This run uses the ASAP7 PDK with modified .lib files. The gates' delay, capacitance and power values were changed, so the results differ from those of the original ASAP7. The other PDK files (.lef, .gds, wire RC) are unchanged.

## src/rtl/mem_arbiter.sv

```systemverilog
// Shares one memory bus port between fetch (IF) and load/store (MEM); one transaction in flight, round-robin on ties.
// Latency: accept->notify >= 2 cycles; bus_req_o held until bus_gnt_i, requesters held via valid until notify.
module mem_arbiter #(
  parameter int ADDR_W = 32,
  parameter int DATA_W = 32
) (
  input  logic                clk,
  input  logic                rst_i,
  input  logic                if_valid_i,
  input  logic [ADDR_W-1:0]   if_addr_i,
  output logic                if_notify_o,
  output logic [DATA_W-1:0]   if_rdata_o,
  input  logic                mem_valid_i,
  input  logic                mem_we_i,
  input  logic [DATA_W/8-1:0] mem_be_i,
  input  logic [ADDR_W-1:0]   mem_addr_i,
  input  logic [DATA_W-1:0]   mem_wdata_i,
  output logic                mem_notify_o,
  output logic [DATA_W-1:0]   mem_rdata_o,
  input  logic                flush_i,
  output logic                bus_req_o,
  output logic                bus_we_o,
  output logic [DATA_W/8-1:0] bus_be_o,
  output logic [ADDR_W-1:0]   bus_addr_o,
  output logic [DATA_W-1:0]   bus_wdata_o,
  input  logic                bus_gnt_i,
  input  logic                bus_rvalid_i,
  input  logic [DATA_W-1:0]   bus_rdata_i
);

  localparam int BE_W = DATA_W / 8;
  localparam logic OWN_IF  = 1'b0;
  localparam logic OWN_MEM = 1'b1;

  typedef enum logic [1:0] {IDLE, REQ, WAIT} state_t;

  typedef struct packed {
    logic              we;
    logic [BE_W-1:0]   be;
    logic [ADDR_W-1:0] addr;
    logic [DATA_W-1:0] wdata;
  } req_t;

  state_t state_q, state_d;
  req_t   req_q, req_d;
  logic   owner_q, owner_d;
  logic   last_q, last_d;
  logic   drop_q, drop_d;
  logic   if_eff;
  logic   pick_mem;

  always_ff @(posedge clk) begin
    if (rst_i) begin
      state_q <= IDLE;
      req_q   <= '0;
      owner_q <= OWN_IF;
      last_q  <= OWN_IF;
      drop_q  <= 1'b0;
    end else begin
      state_q <= state_d;
      req_q   <= req_d;
      owner_q <= owner_d;
      last_q  <= last_d;
      drop_q  <= drop_d;
    end
  end

  always_comb begin
    state_d      = state_q;
    req_d        = req_q;
    owner_d      = owner_q;
    last_d       = last_q;
    drop_d       = drop_q;
    if_notify_o  = 1'b0;
    mem_notify_o = 1'b0;
    // A redirect in the arbitration cycle makes the fetch request stale
    if_eff       = if_valid_i && !flush_i;
    pick_mem     = mem_valid_i && (!if_eff || (last_q == OWN_IF));

    case (state_q)
      IDLE: begin
        drop_d = 1'b0;
        if (pick_mem) begin
          owner_d     = OWN_MEM;
          last_d      = OWN_MEM;
          req_d.we    = mem_we_i;
          req_d.be    = mem_be_i;
          req_d.addr  = mem_addr_i;
          req_d.wdata = mem_wdata_i;
          state_d     = REQ;
        end else if (if_eff) begin
          owner_d     = OWN_IF;
          last_d      = OWN_IF;
          req_d.we    = 1'b0;
          req_d.be    = '1;
          req_d.addr  = if_addr_i;
          req_d.wdata = '0;
          state_d     = REQ;
        end
      end
      REQ: begin
        if (flush_i && (owner_q == OWN_IF)) drop_d = 1'b1;
        if (bus_gnt_i) state_d = WAIT;
      end
      WAIT: begin
        if (flush_i && (owner_q == OWN_IF)) drop_d = 1'b1;
        if (bus_rvalid_i) begin
          state_d = IDLE;
          drop_d  = 1'b0;
          if (owner_q == OWN_MEM) mem_notify_o = 1'b1;
          else if (!drop_q && !flush_i) if_notify_o = 1'b1;
        end
      end
      default: state_d = IDLE;
    endcase
  end

  assign bus_req_o   = (state_q == REQ);
  assign bus_we_o    = req_q.we;
  assign bus_be_o    = req_q.be;
  assign bus_addr_o  = req_q.addr;
  assign bus_wdata_o = req_q.wdata;
  assign if_rdata_o  = bus_rdata_i;
  assign mem_rdata_o = bus_rdata_i;

endmodule

```

## config.mk

```make
export PLATFORM = asap7
export DESIGN_NAME = mem_arbiter
export DESIGN_NICKNAME = d
export VERILOG_FILES = /design/src/rtl/mem_arbiter.sv
export SDC_FILE = /design/constraint.sdc
export NUM_CORES = 1
export LEC_CHECK = 0
export ABC_CLOCK_PERIOD_IN_PS = 125
export BC_NLDM_LIB_FILES = /design/modified/asap7sc7p5t_AO_RVT_FF_nldm_211120.lib /design/modified/asap7sc7p5t_INVBUF_RVT_FF_nldm_220122.lib /design/modified/asap7sc7p5t_OA_RVT_FF_nldm_211120.lib /design/modified/asap7sc7p5t_SIMPLE_RVT_FF_nldm_211120.lib /design/modified/asap7sc7p5t_SEQ_RVT_FF_nldm_220123.lib
export BUFFER_PORTS_ARGS = -buffer_cell BUFx2_ASAP7_75t_R
export CAP_MARGIN = 5
export CELL_PAD_IN_SITES_DETAIL_PLACEMENT = 1
export CELL_PAD_IN_SITES_GLOBAL_PLACEMENT = 1
export CORE_MARGIN = 1.5
export CORE_UTILIZATION = 29
export CORNER = BC
export DETAILED_ROUTE_END_ITERATION = 7
export PLACE_DENSITY_LB_ADDON = 0.1
export SLEW_MARGIN = 40
export SYNTH_ARGS = -nofsm -noshare
export SYNTH_HDL_FRONTEND = slang
export SYNTH_SLANG_ARGS = --single-unit
```

## constraint.sdc

```tcl
# times in ps, capacitances in fF
create_clock -name clk -period 125 [get_ports clk]
set_input_delay 18.75 -clock clk [delete_from_list [all_inputs] [get_ports clk]]
set_output_delay 18.75 -clock clk [all_outputs]
set_load 10 [all_outputs]
```

## asap7_excerpts/config.mk

```make
# Excerpt of asap7/config.mk
# The design's config.mk overrides what is set with ?=.
export DONT_USE_CELLS          = *x1p*_ASAP7* *xp*_ASAP7*
export DONT_USE_CELLS          += SDF* ICG*
export MIN_ROUTING_LAYER       ?= M2
export MIN_CLK_ROUTING_LAYER   ?= M4
export MAX_ROUTING_LAYER       ?= M7
```

## asap7_excerpts/tech.lef

```lef
# Excerpt of asap7/lef/asap7_tech_1x_201209.lef
LAYER M1
  TYPE ROUTING ;
  DIRECTION VERTICAL ;
  PITCH 0.036 ;
  WIDTH 0.018 ;
END M1
LAYER M2
  TYPE ROUTING ;
  DIRECTION HORIZONTAL ;
  WIDTH 0.018 ;
  PITCH 0.045 0.036 ;
END M2
LAYER M3
  TYPE ROUTING ;
  DIRECTION VERTICAL ;
  PITCH 0.036 ;
  WIDTH 0.018 ;
END M3
LAYER M4
  TYPE ROUTING ;
  DIRECTION HORIZONTAL ;
  PITCH 0.048 ;
  WIDTH 0.024 ;
END M4
LAYER M5
  TYPE ROUTING ;
  DIRECTION VERTICAL ;
  PITCH 0.048 ;
  WIDTH 0.024 ;
END M5
LAYER M6
  TYPE ROUTING ;
  DIRECTION HORIZONTAL ;
  PITCH 0.064 ;
  WIDTH 0.032 ;
END M6
LAYER M7
  TYPE ROUTING ;
  DIRECTION VERTICAL ;
  PITCH 0.064 ;
  WIDTH 0.032 ;
  TYPE ROUTING ;
  DIRECTION VERTICAL ;
END M7
# Excerpt of asap7/lef/asap7sc7p5t_28_R_1x_220121a.lef
SITE asap7sc7p5t
  CLASS CORE ;
  SIZE 0.054 BY 0.270 ;
END asap7sc7p5t
```

## asap7_excerpts/setRC.tcl

```tcl
# Excerpt of asap7/setRC.tcl
# Resistance in kohm and capacitance in fF, per um of wire. Final timing uses extracted values instead.
set_layer_rc -layer M2 -resistance 4.62311E-02 -capacitance 1.84542E-01
set_layer_rc -layer M3 -resistance 3.63251E-02 -capacitance 1.53955E-01
set_layer_rc -layer M4 -resistance 2.03083E-02 -capacitance 1.89434E-01
set_layer_rc -layer M5 -resistance 1.93005E-02 -capacitance 1.71593E-01
set_layer_rc -layer M6 -resistance 1.18619E-02 -capacitance 1.76146E-01
set_layer_rc -layer M7 -resistance 1.25311E-02 -capacitance 1.47030E-01
set_wire_rc -signal -resistance 3.23151E-02 -capacitance 1.73323E-01
set_wire_rc -clock -resistance 5.13971E-02 -capacitance 1.44549E-01
```

## asap7_excerpts/modified/cells.lib

```liberty
/* modified .lib: these are not the original PDK's values */
/* Excerpt of the modified library that the flow read. Cells: for some kinds of gate, the type with
   the most total area after synthesis (run 1). It also covers part of the worst setup path after
   synthesis (run 1). Delay tables are given for some arcs of that path, cut to the rows and columns
   near its slews and loads. Where several tables fit an arc's edges, the slowest sets its delay;
   tables that set no delay on this path are left out. Further tables are examples, with their first
   few index points only. All files have the units and conditions of the first. Other cells,
   attributes and tables are omitted. */
/* /design/modified/asap7sc7p5t_AO_RVT_FF_nldm_211120.lib (modified) */
library (asap7sc7p5t_AO_RVT_FF_nldm_211120) {
  delay_model : table_lookup;
  capacitive_load_unit (1,ff);
  leakage_power_unit : "1pW";
  time_unit : "1ps";
  voltage_unit : "1V";
  nom_voltage : 0.77;
  lu_table_template (delay_template_7x7_x1) {
    variable_1 : input_net_transition;
    variable_2 : total_output_net_capacitance;
  }
  cell (AO221x1_ASAP7_75t_R) {
    area : 0.1458;
    leakage_power () {
      value : 95.4899;
    }
    pin (Y) {
      direction : output;
      function : "(A1 * A2) + (B1 * B2) + (C)";
      max_capacitance : 46.08;
      timing () {
        related_pin : "A2";
        timing_sense : positive_unate;
        timing_type : combinational;
        when : "(A1 * !B1 * !B2 * !C)";
        cell_rise (delay_template_7x7_x1) {
          index_1 ("10, 20, 40");
          index_2 ("0.72, 1.44");
          values ( \
            "16.555, 18.6054", \
            "18.1061, 20.1496", \
            "20.7542, 22.8334" \
          );
        }
      }
    }
    pin (A1) {
      direction : input;
      capacitance : 0.587326;
    }
    pin (A2) {
      direction : input;
      capacitance : 0.549037;
    }
    pin (B1) {
      direction : input;
      capacitance : 0.638887;
    }
    pin (B2) {
      direction : input;
      capacitance : 0.602096;
    }
    pin (C) {
      direction : input;
      capacitance : 0.598541;
    }
  }
}
/* /design/modified/asap7sc7p5t_INVBUF_RVT_FF_nldm_220122.lib (modified) */
library (asap7sc7p5t_INVBUF_RVT_FF_nldm_211120) {
  lu_table_template (delay_template_7x7_x1) {
    variable_1 : input_net_transition;
    variable_2 : total_output_net_capacitance;
  }
  power_lut_template (power_template_7x7_x1) {
    variable_1 : input_transition_time;
    variable_2 : total_output_net_capacitance;
  }
  cell (BUFx2_ASAP7_75t_R) {
    area : 0.0729;
    leakage_power () {
      value : 107.853;
    }
    pin (Y) {
      direction : output;
      function : "A";
      max_capacitance : 92.16;
      timing () {
        related_pin : "A";
        timing_sense : positive_unate;
        timing_type : combinational;
        cell_rise (delay_template_7x7_x1) {
          index_1 ("10, 20, 40");
          index_2 ("1.44, 2.88, 5.76");
          values ( \
            "15.3813, 17.8496, 22.2405", \
            "18.3052, 20.7582, 25.1379", \
            "22.2749, 24.8069, 29.201" \
          );
        }
      }
      internal_power () {
        related_pin : "A";
        rise_power (power_template_7x7_x1) {
          index_1 ("5, 10");
          index_2 ("1.44, 2.88");
          values ( \
            "0.369503, 0.386366", \
            "0.358443, 0.373126" \
          );
        }
      }
    }
    pin (A) {
      direction : input;
      capacitance : 0.588583;
    }
  }
  cell (INVx1_ASAP7_75t_R) {
    area : 0.04374;
    leakage_power () {
      value : 53.1644;
    }
    pin (Y) {
      direction : output;
      function : "!A";
      max_capacitance : 46.08;
      timing () {
        related_pin : "A";
        timing_sense : negative_unate;
        timing_type : combinational;
        cell_rise (delay_template_7x7_x1) {
          index_1 ("10, 20, 40, 80");
          index_2 ("0.72, 1.44, 2.88, 5.76");
          values ( \
            "6.28242, 8.33379, 11.9588, 19.1784", \
            "8.25202, 10.9769, 15.2706, 22.494", \
            "11.0035, 14.6169, 20.3687, 29.0782", \
            "14.7895, 19.7507, 27.4179, 39.1431" \
          );
        }
      }
    }
    pin (A) {
      direction : input;
      capacitance : 0.806785;
    }
  }
}
/* /design/modified/asap7sc7p5t_OA_RVT_FF_nldm_211120.lib (modified) */
library (asap7sc7p5t_OA_RVT_FF_nldm_211120) {
  lu_table_template (delay_template_7x7_x1) {
    variable_1 : input_net_transition;
    variable_2 : total_output_net_capacitance;
  }
  cell (OA211x2_ASAP7_75t_R) {
    area : 0.11664;
    leakage_power () {
      value : 148.325;
    }
    pin (Y) {
      direction : output;
      function : "(A1 * B * C) + (A2 * B * C)";
      max_capacitance : 92.16;
      timing () {
        related_pin : "A2";
        timing_sense : positive_unate;
        timing_type : combinational;
        cell_rise (delay_template_7x7_x1) {
          index_1 ("5, 10");
          index_2 ("1.44, 2.88");
          values ( \
            "14.5615, 16.7985", \
            "15.4869, 17.6897" \
          );
        }
      }
    }
    pin (A1) {
      direction : input;
      capacitance : 0.676458;
    }
    pin (A2) {
      direction : input;
      capacitance : 0.713024;
    }
    pin (B) {
      direction : input;
      capacitance : 0.546271;
    }
    pin (C) {
      direction : input;
      capacitance : 0.559076;
    }
  }
}
/* /design/modified/asap7sc7p5t_SIMPLE_RVT_FF_nldm_211120.lib (modified) */
library (asap7sc7p5t_SIMPLE_RVT_FF_nldm_250407) {
  lu_table_template (delay_template_7x7) {
    variable_1 : input_net_transition;
    variable_2 : total_output_net_capacitance;
  }
  power_lut_template (power_template_7x7) {
    variable_1 : input_transition_time;
    variable_2 : total_output_net_capacitance;
  }
  cell (AND2x2_ASAP7_75t_R) {
    area : 0.08748;
    cell_leakage_power : 205.626;
    leakage_power () {
      value : 205.626;
    }
    pin (Y) {
      direction : output;
      function : "(A * B)";
      max_capacitance : 92.16;
      internal_power () {
        related_pin : "B";
        rise_power (power_template_7x7) {
          index_1 ("5, 10, 20");
          index_2 ("1.44, 2.88");
          values ( \
            "0.525501, 0.54305", \
            "0.517555, 0.532894", \
            "0.507555, 0.517043" \
          );
        }
      }
    }
    pin (A) {
      direction : input;
      capacitance : 0.701253;
    }
    pin (B) {
      direction : input;
      capacitance : 0.715494;
    }
  }
  cell (AND3x1_ASAP7_75t_R) {
    area : 0.08748;
    pin (Y) {
      direction : output;
      function : "(A * B * C)";
      max_capacitance : 46.08;
      timing () {
        related_pin : "A";
        timing_sense : positive_unate;
        timing_type : combinational;
        cell_rise (delay_template_7x7) {
          index_1 ("10, 20");
          index_2 ("1.44, 2.88, 5.76");
          values ( \
            "13.7339, 16.7996, 22.3241", \
            "15.4917, 18.567, 24.0883" \
          );
        }
      }
    }
    pin (A) {
      direction : input;
      capacitance : 0.810119;
    }
    pin (B) {
      direction : input;
      capacitance : 0.759434;
    }
    pin (C) {
      direction : input;
      capacitance : 0.800317;
    }
  }
  cell (NAND2x2_ASAP7_75t_R) {
    area : 0.1458;
    cell_leakage_power : 200.084;
    leakage_power () {
      value : 200.084;
    }
    pin (Y) {
      direction : output;
      function : "(!A) + (!B)";
      max_capacitance : 92.16;
      timing () {
        related_pin : "A";
        timing_sense : negative_unate;
        timing_type : combinational;
        cell_rise (delay_template_7x7) {
          index_1 ("5, 10");
          index_2 ("1.44, 2.88, 5.76");
          values ( \
            "7.31712, 9.23388, 12.9545", \
            "8.88119, 10.8096, 14.5539" \
          );
        }
      }
    }
    pin (A) {
      direction : input;
      capacitance : 2.22504;
    }
    pin (B) {
      direction : input;
      capacitance : 2.35507;
    }
  }
  cell (OR2x2_ASAP7_75t_R) {
    area : 0.08748;
    cell_leakage_power : 178.354;
    leakage_power () {
      value : 178.354;
    }
    pin (Y) {
      direction : output;
      function : "(A) + (B)";
      max_capacitance : 92.16;
      timing () {
        related_pin : "A";
        timing_sense : positive_unate;
        timing_type : combinational;
        cell_rise (delay_template_7x7) {
          index_1 ("5, 10, 20");
          index_2 ("1.44, 2.88, 5.76");
          values ( \
            "10.2843, 11.9801, 14.9696", \
            "11.408, 13.0994, 16.0944", \
            "13.5258, 15.2172, 18.2043" \
          );
        }
      }
    }
    pin (A) {
      direction : input;
      capacitance : 0.86692;
    }
    pin (B) {
      direction : input;
      capacitance : 0.863783;
    }
  }
}
/* /design/modified/asap7sc7p5t_SEQ_RVT_FF_nldm_220123.lib (modified) */
library (asap7sc7p5t_SEQ_RVT_FF_nldm_220123) {
  lu_table_template (delay_template_7x7) {
    variable_1 : input_net_transition;
    variable_2 : total_output_net_capacitance;
  }
  power_lut_template (passive_power_template_7x1) {
    variable_1 : input_transition_time;
  }
  cell (DFFHQNx1_ASAP7_75t_R) {
    area : 0.2916;
    leakage_power () {
      value : 195.907;
    }
    pin (QN) {
      direction : output;
      function : "IQN";
      max_capacitance : 46.08;
      timing () {
        related_pin : "CLK";
        timing_sense : non_unate;
        timing_type : rising_edge;
        cell_fall (delay_template_7x7) {
          index_1 ("5, 10, 20");
          index_2 ("2.88, 5.76");
          values ( \
            "37.409, 45.383", \
            "38.7855, 46.7586", \
            "41.2244, 49.2001" \
          );
        }
      }
    }
    pin (CLK) {
      direction : input;
      capacitance : 0.51157;
      internal_power () {
        when : "(!D * !QN)";
        fall_power (passive_power_template_7x1) {
          index_1 ("5, 10, 20");
          values ( \
            "0.839429, 0.832653, 0.826622" \
          );
        }
      }
    }
    pin (D) {
      direction : input;
      capacitance : 0.608923;
    }
    ff (IQN,IQNN) {
      clocked_on : "CLK";
      next_state : "!D";
    }
  }
}
```

Results with the modified .lib:
# Use of the excerpt's cells after synthesis (run 1)
# synth_cell_usage
lib_cell	count	area_um2
DFFHQNx1	73	21.287
BUFx2	88	6.415
AND2x2	68	5.949
AO221x1	32	4.666
OA211x2	38	4.432
INVx1	76	3.324
NAND2x2	2	0.292
AND3x1	2	0.175
OR2x2	1	0.087
types not in the excerpt (16)	97	11.154
total	477	57.781

# Worst setup path after synthesis (run 1), arc by arc
# No wires, ideal clock.
# synth_path_start
path_kind	register to register
launch_clock_arrival_ps	0.0
# synth_path_arcs
lib_cell	arc	edge_in_out	input_slew_ps	load_cap_fF	arc_delay_ps	out_arrival_ps
DFFHQNx1	CLK to QN	rise to fall	0.0	4.04	39.2	39.2
INVx1	A to Y	fall to rise	27.1	1.51	12.5	51.7
AND3x1	A to Y	rise to rise	15.2	2.86	17.7	69.4
BUFx2	A to Y	rise to rise	14.7	5.46	23.1	92.6
AO221x1	A2 to Y	rise to rise	20.5	0.71	18.2	110.7
OA211x2	A2 to Y	rise to rise	7.8	0.61	13.8	124.5
# synth_capture
t_arrival_ps	124.5
required_ps	111.5
setup_slack_ps	-13.0

Results with the modified .lib:
==> impl_metrics.csv, run 1 <==
group,metric,value,unit
drt,vias,5704,
critical_path,crit_required,106,ps
placement,gp_congestion,0.5170,
status,status,"finished, violations left",
critical_path,cpMaxStageDelayCell,"DFFHQNx1",
global_route,grt_pass1_wl,2942,um
synth,yosysSeqAreaShare,0.3684,
timing,worstMarginPinSlew,56.53,ps
power,total_power,3.828,mW
global_route,grt_overflow,0,
critical_path,crit_chain,"INVx1 > AND3x1 > AND4x1 > BUFx6f",
critical_path,crit_arrival,153,ps
run,maxCapViolations,0,
status,violations,"negative setup slack",
floorplan,core,194.1,um2
synth,yosysMostFrequentCell,"BUFx2",
timing,rsz0062_at_grt,"true",
drt,vias_per_cell,6.241,
drt,postRouteAntennaNets,0,
worst_hold_path,whs_path_depth,4,
power,p_switching,1.049,mW
synth,synth_cell_types,25,
critical_path,r2r_cells,6,
power,cellPowerDensity,40620,nW/um2
critical_path,path_class,"reg2out",
global_route,grt.total_usage,0.07830,
clock_tree,clock-sinks,73,
timing,slew_headroom,0.8233,
floorplan,dieArea,292.9,um2
drt,wl_per_cell,2.112,um
clock_tree,numCtsBuffers,9,
timing,finalSetupViolCount,143,
clock_tree,clockBufferDepth,2,
synth,synth_ff_type,"DFFHQNx1",
clock_tree,htreeDepth,3,
critical_path,cp_max_fo,3,
power,ir_worst_vdd,10.13,mV
synth,syn_nets,617,
timing,worst_slack,-46.26,ps
timing,hold_ws,2.708,ps
timing,hold_violations,0,
drt,drt_iter0_markers,178,
power,total_leakage_power,87.72,nW
drt,first_pass_iters,4,
global_route,first_global_vias,5719,
floorplan,fp.dieH,17.12,um
drt,drc,0,
synth,synth_top_area_cell,"DFFHQNx1",
critical_path,critPathTopFamily,"flip-flops",
power,clkPwrFrac,0.211,
power,p_int,2.779,mW
timing,period_minus_slack,171.3,ps
synth,synth_warnings,1,
synth,netlist_area,57.78,um2
critical_path,cpPeakStageDelay,39,ps
floorplan,start_util,0.2977,
global_route,grt_max_degree,38,
critical_path,path_buf_inv,2,
synth,synthTopCellsByArea,"DFFHQNx1 (37%), BUFx2 (11%), AND2x2 (10%), AO221x1 (8.1%), OA211x2 (7.7%)",
timing,max_clock_freq,5.839,GHz
placement,io_buffers,179,
clock_tree,clk_pin_slew_worst_paths,19,ps
placement,dpl.hpwl,1293,um
drt,wl,1930,um
timing,report.final.slew_viol_count,0,
finish,diodes,0,
clock_tree,cts_tree,"built",
critical_path,worstSetupPathDepth,4,
power,seq_power_share,0.310,
finish,nets,947,
power,switching_share,0.2740,
clock_tree,clock_latency,51,ps
timing,fin_skew,3.394,ps
critical_path,startpoint_type,"register",
floorplan,rows,51,
worst_hold_path,hp-class,"in2reg",
synth,ys_ff_latch,73,
power,power_frac_comb,0.479,
synth,netlist_top_cells_count,"BUFx2 (88), INVx1 (76), DFFHQNx1 (73)",
synth,syn_avg_cell_area,0.1211,um2
floorplan,die_w,17.12,um
floorplan,io_pins,276,
synth,yosysTopAreaCellShare,0.3684,
critical_path,worstSetupEndpointType,"primary output",
clock_tree,cts_root_buffer,"BUFx4",
synth,synth_cells,477,
finish,area_growth,63.08,%
synth,async_reset_ff_frac,0,
timing,min_period_over_period,1.370,
finish,drive_above_1_share,0.6958,
sequential cells by signal (all words and copies together) (netlist names):
name         flops
bus_addr_o      32
bus_wdata_o     32
bus_be_o         4
state_q          2
bus_we_o         1
drop_q           1
last_q           1
kinds of logic (layout without fill, tap and decap cells):
group           after synthesis  in the layout  share of synthesized area
simple gates                 77             78                     0.1199
buf+inv                     181            515                     0.2170
compound gates              146            146                     0.2947
flops                        73             73                     0.3684
cell type report:
class | count | area (um2)
fillers | 1383 | 99.84
repair buffers | 422 | 40.42
clock buffers | 14 | 1.589
multi-input cells | 224 | 24.28
well taps | 102 | 2.974
clock inverters | 2 | 0.1312
inverters | 77 | 3.558
flip-flops and latches | 73 | 21.29
through the flow:
stage                     TNS, ps  std cells    util  setup WS [ps]  cell area, um2
final                       -1855        914  0.4855         -46.26           94.23
after global routing        -2633        914  0.4855         -53.75           94.23
after CTS                   -2153        900  0.4758         -50.06           92.34
after detailed placement   -672.7        691  0.3559         -11.74           69.08
after global placement     -613.4        691  0.3559         -10.20           69.08
after floorplan            -358.9        477       -         -8.921           58.71
path summary, 6_finish.rpt:
| check | start | end | slack, ps |
|---|---|---|---|
| hold / removal | rst_i | last_q$_SDFFE_PP0P_ | 3 |
| setup / recovery | state_q[1]$_SDFFE_PP0P_ | if_notify_o | -46 |
| setup reg to reg | last_q$_SDFFE_PP0P_ | bus_addr_o[17]$_SDFFE_PP0P_ | -28 |
| hold reg to reg | bus_wdata_o[19]$_SDFFE_PP0P_ | bus_wdata_o[19]$_SDFFE_PP0P_ | 42 |
layer usage:
metal,share of wire,global-route usage,vias to the layer above,wire (um)
M1,-,-,2235,-
M5,0.071,0.03988,12,137
M6,0.00052,0.001258,0,1
M2,0.36,0.1519,2936,687
M7,0,0,-,0
M4,0.099,0.03425,203,192
M3,0.47,0.1564,318,911
power groups by stage:
stage	sequential, mW	combinational (mW)	clock, mW
after floorplan	1.22	1.14	0
after global placement	1.22	1.20	0
after detailed placement	1.22	1.20	0
after CTS	1.19	1.77	0.818
after global routing	1.19	1.88	0.846
final	1.19	1.83	0.807
repair_timing:
item / CTS / global route
pin swaps: 68 / 8
cloned: 11 / 3
hold endpoints to repair: 73 / 0
setup buffers: 38 / 16
hold buffers: 144 / 0
resized for setup: 256 / 21
setup endpoints to repair: 136 / 143
placed cells by master, fill, tap and decap left out, drive strengths merged:
master / count
AO221: 32
OA211: 38
OR2: 1
DFFHQN: 73
AND3: 2
INV: 79
NAND2: 4
OAI21: 1
AOI21: 2
AND4: 1
BUF: 436
OR3: 1
AND2: 69
AO21: 38
AOI211: 1
AO32: 33
OA31: 1
tightest hold or removal path: cells and delay by family:
family          cells  cell delay [ps]
compound gates      1                5
buf+inv             3               41
Power figures use the tool's default switching activity.
==> run 2, diff against run 1 <==
==> constraint.sdc (replaced) <==
# times in ps, capacitances in fF
create_clock -name clk -period 125 [get_ports clk]
set_input_delay 12.5 -clock clk [delete_from_list [all_inputs] [get_ports clk]]
set_output_delay 12.5 -clock clk [all_outputs]
set_load 10 [all_outputs]
Results with the modified .lib:
==> run 2 against run 1 <==
Against the previous run: the run still ends with negative setup slack unresolved; first-iteration DRC count is 17% lower; largest cell class unchanged; non-clock buffer count is 19 higher; critical endpoint unchanged; count of clock-buffer cells in the layout shrank 2.
==> impl_metrics.csv, run 2 (synthesis gave the netlist of run 1 again) <==
group,metric,value,unit
status,status,"finished, violations left",
status,violations,"negative setup slack",
global_route,grt.total_usage,0.08101,
worst_hold_path,min_to,"bus_addr_o[1]$_SDFFE_PP0P_",
finish,drive_above_1_share,0.7016,
power,total_leakage_power,89.18,nW
critical_path,worstSetupEndpointType,"primary output",
timing,worstMarginPinSlew,50.09,ps
placement,dpl_cell_area,68.85,um2
timing,worst_slack,-43.57,ps
clock_tree,numCtsBuffers,9,
power,ir_worst_vdd,8.879,mV
worst_hold_path,hp-class,"in2reg",
floorplan,die_w,17.12,um
clock_tree,clockBufferDepth,2,
floorplan,dieArea,292.9,um2
timing,hold_ws,3.112,ps
timing,min_period_over_period,1.349,
placement,gp_congestion,0.5277,
finish,final_common_cell,"BUFx2",
drt,drc,0,
floorplan,fp.dieH,17.12,um
critical_path,r2r_end,"bus_wdata_o[5]$_SDFFE_PP0P_",
timing,period_minus_slack,168.6,ps
timing,report.final.slew_viol_count,0,
timing,final.setup.tns,-2203,ps
drt,wl_m3,934,um
timing,finalSetupViolCount,143,
finish,nets,966,
clock_tree,cts_tree,"built",
global_route,use_m3,0.1570,
drt,drt_iter0_markers,148,
clock_tree,clk_pin_slew_worst_paths,19,ps
global_route,globalRoute.busiestLayer,"M2",
critical_path,crit_arrival,156,ps
critical_path,cp_max_fo,2,
critical_path,crit_required,113,ps
global_route,first_global_vias,5782,
finish,fin_area,95.54,um2
drt,postRouteAntennaNets,0,
drt,first_pass_iters,4,
global_route,grt_pass1_wl,3044,um
clock_tree,clock-sinks,73,
finish,utilization,0.4923,
global_route,grt_max_degree,33,
timing,fin_skew,2.386,ps
placement,post-place-ws,-7.813,ps
clock_tree,cts_root_buffer,"BUFx4",
drt,wl_m4,221,um
worst_hold_path,min_from,"mem_addr_i[1]",
critical_path,r2r_cells,7,
critical_path,path_class,"reg2out",
placement,dp_cells,689,
drt,wirelength_m2,718,um
floorplan,core,194.1,um2
worst_hold_path,whs_path_depth,4,
finish,area_growth,65.35,%
timing,max_clock_freq,5.932,GHz
power,cellPowerDensity,40660,nW/um2
critical_path,startpoint_type,"register",
run,maxCapViolations,0,
finish,final_cell_mix,"BUFx2 (277), BUFx6f (100), DFFHQNx1 (73)",
timing,slew_headroom,0.8435,
floorplan,rows,51,
finish,final_cells,933,
placement,io_buffers,179,
drt,wl,2015,um
drt,wl_per_cell,2.160,um
power,total_power,3.885,mW
floorplan,start_util,0.2977,
critical_path,r2r_slack,-31,ps
finish,diodes,0,
critical_path,r2r_start,"state_q[1]$_SDFFE_PP0P_",
timing,hold_violations,0,
placement,dpl.hpwl,1317,um
drt,vias_per_cell,6.233,
timing,rsz0062_at_grt,"true",
clock_tree,htreeDepth,3,
global_route,grt_use_m4,0.03569,
clock_tree,clock_latency,51,ps
global_route,grt_overflow,0,
floorplan,io_pins,276,
global_route,use_m2,0.1606,
drt,vias,5815,
run 2: changes by cell type in the layout (fill, tap and decap cells not counted), moves of 2 or more:
cell | before | now
BUFx2 | 254 | 277
BUFx3 | 61 | 58
BUFx8 | 3 | 1
INVx1 | 64 | 66
BUFx6f | 102 | 100
INVx2 | 14 | 11
INVx3 | 1 | 3
run 2: worst max-delay path by stage:
stage,slack (ps),end,cells past startpoint,start
2_1_floorplan,-9,bus_addr_o[12]$_SDFFE_PP0P_,6,state_q[1]$_SDFFE_PP0P_
3_5_place_dp,-8,bus_wdata_o[6]$_SDFFE_PP0P_,6,flush_i
4_1_cts,-49,if_notify_o,4,state_q[0]$_SDFFE_PP0P_
5_1_grt,-51,if_notify_o,4,state_q[0]$_SDFFE_PP0P_
6_report,-44,if_notify_o,4,state_q[0]$_SDFFE_PP0P_
3_3_place_gp,-7,bus_wdata_o[6]$_SDFFE_PP0P_,6,flush_i
run 2: per-layer routing:
| layer | vias up | share of wire |
|---|---|---|
| M6 | 0 | 0.00050 |
| M1 | 2273 | - |
| M4 | 208 | 0.11 |
| M5 | 12 | 0.069 |
| M2 | 2960 | 0.36 |
| M3 | 362 | 0.46 |
| M7 | - | 0 |
run 2: final cells by class:
| cell class | instances | area [um2] |
|---|---|---|
| Fill cell | 1385 | 98.53 |
| Timing Repair Buffer | 441 | 41.61 |
| Multi-Input combinational cell | 224 | 24.35 |
| Sequential cell | 73 | 21.29 |
| Inverter | 77 | 3.558 |
| Tap cell | 102 | 2.974 |
| Clock buffer | 12 | 1.487 |
| Clock inverter | 4 | 0.2770 |
run 2: repair_timing:
item / CTS / global route
hold buffers: 151 / 17
setup endpoints to repair: 141 / 143
setup buffers: 37 / 16
cloned: 11 / 1
gates resized for setup: 266 / 14
hold endpoints to repair: 73 / 16
pin swaps: 46 / 17
run 2: worst max-delay path, cell delays in order, from the launching register on:
cell and delay (ps):
DFFHQNx1 40, BUFx6f 16, AND3x4 14, AND4x1 16, BUFx6f 17
run 2: power breakdown:
part           internal (mW)  switching (mW)  leakage, nW  total, mW
sequential              1.15          0.0332         15.3       1.19
clock                  0.488           0.336         1.79      0.823
combinational           1.16           0.716         72.1       1.88
==> run 3, diff against run 2 <==
--- a/config.mk
+++ b/config.mk
@@ -5,7 +5,7 @@
 export SDC_FILE = /design/constraint.sdc
 export NUM_CORES = 1
 export LEC_CHECK = 0
-export ABC_CLOCK_PERIOD_IN_PS = 125
+export ABC_CLOCK_PERIOD_IN_PS = 135
 export BC_NLDM_LIB_FILES = /design/modified/asap7sc7p5t_AO_RVT_FF_nldm_211120.lib /design/modified/asap7sc7p5t_INVBUF_RVT_FF_nldm_220122.lib /design/modified/asap7sc7p5t_OA_RVT_FF_nldm_211120.lib /design/modified/asap7sc7p5t_SIMPLE_RVT_FF_nldm_211120.lib /design/modified/asap7sc7p5t_SEQ_RVT_FF_nldm_220123.lib
 export BUFFER_PORTS_ARGS = -buffer_cell BUFx2_ASAP7_75t_R
 export CAP_MARGIN = 5
==> constraint.sdc (replaced) <==
# times in ps, capacitances in fF
create_clock -name clk -period 135 [get_ports clk]
set_input_delay 13.5 -clock clk [delete_from_list [all_inputs] [get_ports clk]]
set_output_delay 13.5 -clock clk [all_outputs]
set_load 10 [all_outputs]
Results with the modified .lib:
==> run 3 against run 2 <==
Against the previous run: the flow still finishes with violations (negative setup slack); routed wire length decreased by 2.3%; power decreased by 3.0%; sequential power decreased by 8%; via count decreased by 4.4%; flip-flop and latch count unchanged; non-clock buffer count decreased by 37; count of clock-buffer cells in the layout increased by 2; critical endpoint unchanged.
==> impl_metrics.csv, run 3 (synthesis gave the netlist of run 1 again) <==
group,metric,value,unit
critical_path,startpoint_type,"register",
clock_tree,clock_latency,51,ps
critical_path,worstSetupEndpointType,"primary output",
floorplan,dieArea,292.9,um2
finish,final_cell_mix,"BUFx2 (258), BUFx6f (103), DFFHQNx1 (72)",
timing,max_clock_freq,6.041,GHz
timing,worst_slack,-30.53,ps
timing,fin_skew,3.460,ps
drt,postRouteAntennaNets,0,
clock_tree,clock-sinks,73,
critical_path,crit_required,122,ps
timing,worstMarginPinSlew,37.39,ps
power,cellPowerDensity,40610,nW/um2
global_route,grt_overflow,0,
finish,seq_area,21.30,um2
drt,wl,1969,um
timing,period_minus_slack,165.5,ps
floorplan,fp.dieH,17.12,um
global_route,grt_pass1_wl,2784,um
timing,final.setup.tns,-1361,ps
floorplan,core,194.1,um2
floorplan,io_pins,276,
placement,post-place-ws,-1.789,ps
status,status,"finished, violations left",
power,ir_worst_vdd,10.97,mV
global_route,grt_max_degree,30,
drt,drc,0,
clock_tree,cts_root_buffer,"BUFx4",
finish,drive_above_1_share,0.6835,
finish,final_common_cell,"BUFx2",
placement,gp_congestion,0.5354,
timing,min_period_over_period,1.226,
clock_tree,htreeDepth,3,
drt,wl_m4,190,um
timing,rsz0062_at_grt,"true",
critical_path,crit_arrival,152,ps
power,total_power,3.769,mW
drt,wirelength_m2,725,um
timing,finalSetupViolCount,74,
placement,io_buffers,179,
clock_tree,cts_tree,"built",
finish,diodes,0,
floorplan,die_w,17.12,um
drt,wl_per_cell,2.200,um
global_route,first_global_vias,5360,
run,maxCapViolations,0,
finish,nets,929,
clock_tree,numCtsBuffers,9,
global_route,grt.total_usage,0.07379,
floorplan,start_util,0.2977,
power,total_leakage_power,86.59,nW
drt,vias_per_cell,6.210,
timing,report.final.slew_viol_count,0,
drt,vias,5558,
timing,hold_ws,2.736,ps
finish,multi_input_area,24.22,um2
timing,slew_headroom,0.8832,
drt,wl_m3,907,um
placement,dpl.hpwl,1276,um
floorplan,rows,51,
finish,area_growth,60.63,%
clock_tree,clockBufferDepth,2,
status,violations,"negative setup slack",
clock_tree,clk_pin_slew_worst_paths,19,ps
critical_path,cp_max_fo,2,
worst_hold_path,hp-class,"in2reg",
timing,hold_violations,0,
drt,drt_iter0_markers,144,
finish,fillCellCount,1340,
drt,first_pass_iters,4,
critical_path,path_class,"reg2out",
-- run 3: cell types whose count changed in the layout (fill, tap and decap cells not counted), sizes merged --
| cell | before | now |
|---|---|---|
| INV | 81 | 78 |
| BUF | 453 | 418 |
-- run 3: final cells by class --
class / instances / area share
repair buffers: 404 / 0.4150
well taps: 102 / 0.03205
clock buffers: 14 / 0.02403
flip-flops and latches: 73 / 0.2295
inverters: 77 / 0.03770
clock inverters: 1 / 0.0007854
multi-input cells: 224 / 0.2609
-- run 3: final timing paths --
check | from | end | slack, ps | cells past startpoint
setup / recovery | state_q[1]$_SDFFE_PP0P_ | if_notify_o | -31 | 4
hold / removal | mem_addr_i[30] | bus_addr_o[30]$_SDFFE_PP0P_ | 3 | 4
setup reg to reg | state_q[1]$_SDFFE_PP0P_ | bus_wdata_o[4]$_SDFFE_PP0P_ | -22 | 7
hold reg to reg | bus_wdata_o[15]$_SDFFE_PP0P_ | bus_wdata_o[15]$_SDFFE_PP0P_ | 43 | 2
-- run 3: per-layer routing --
layer	part of all wire	global-route usage
M3	0.46	0.1398
M5	0.072	0.04002
M6	0.0020	0.002306
M7	0	0
M2	0.37	0.1470
M4	0.096	0.03490
-- run 3: stage by stage --
stage               instance area [um2]  utilization  instances
floorplan                         57.78            -        477
global placement                  67.96       0.3502        681
detailed placement                67.96       0.3502        681
CTS                               83.76       0.4316        844
global route                      92.82       0.4783        895
finish                            92.82       0.4783        895
-- run 3: worst max-delay path, stage by stage (launching register included) --
cell,delay [ps]
DFFHQNx1,37
INVx1,11
AND3x1,16
AND4x1,18
BUFx6f,18
-- run 3: report_power, final --
part	switching, mW	internal (mW)
Sequential	0.0311	1.07
Clock	0.307	0.698
Combinational	0.650	1.02
Total	0.988	2.78
-- run 3: repair_timing --
| action | CTS | global route |
|---|---|---|
| gates resized for setup | 118 | 155 |
| pin swaps | 10 | 21 |
| cloned | 0 | 12 |
| setup buffers | 7 | 29 |
| setup endpoints to repair | 72 | 143 |
| endpoints found under the hold margin | 73 | 10 |
| hold buffers | 141 | 10 |
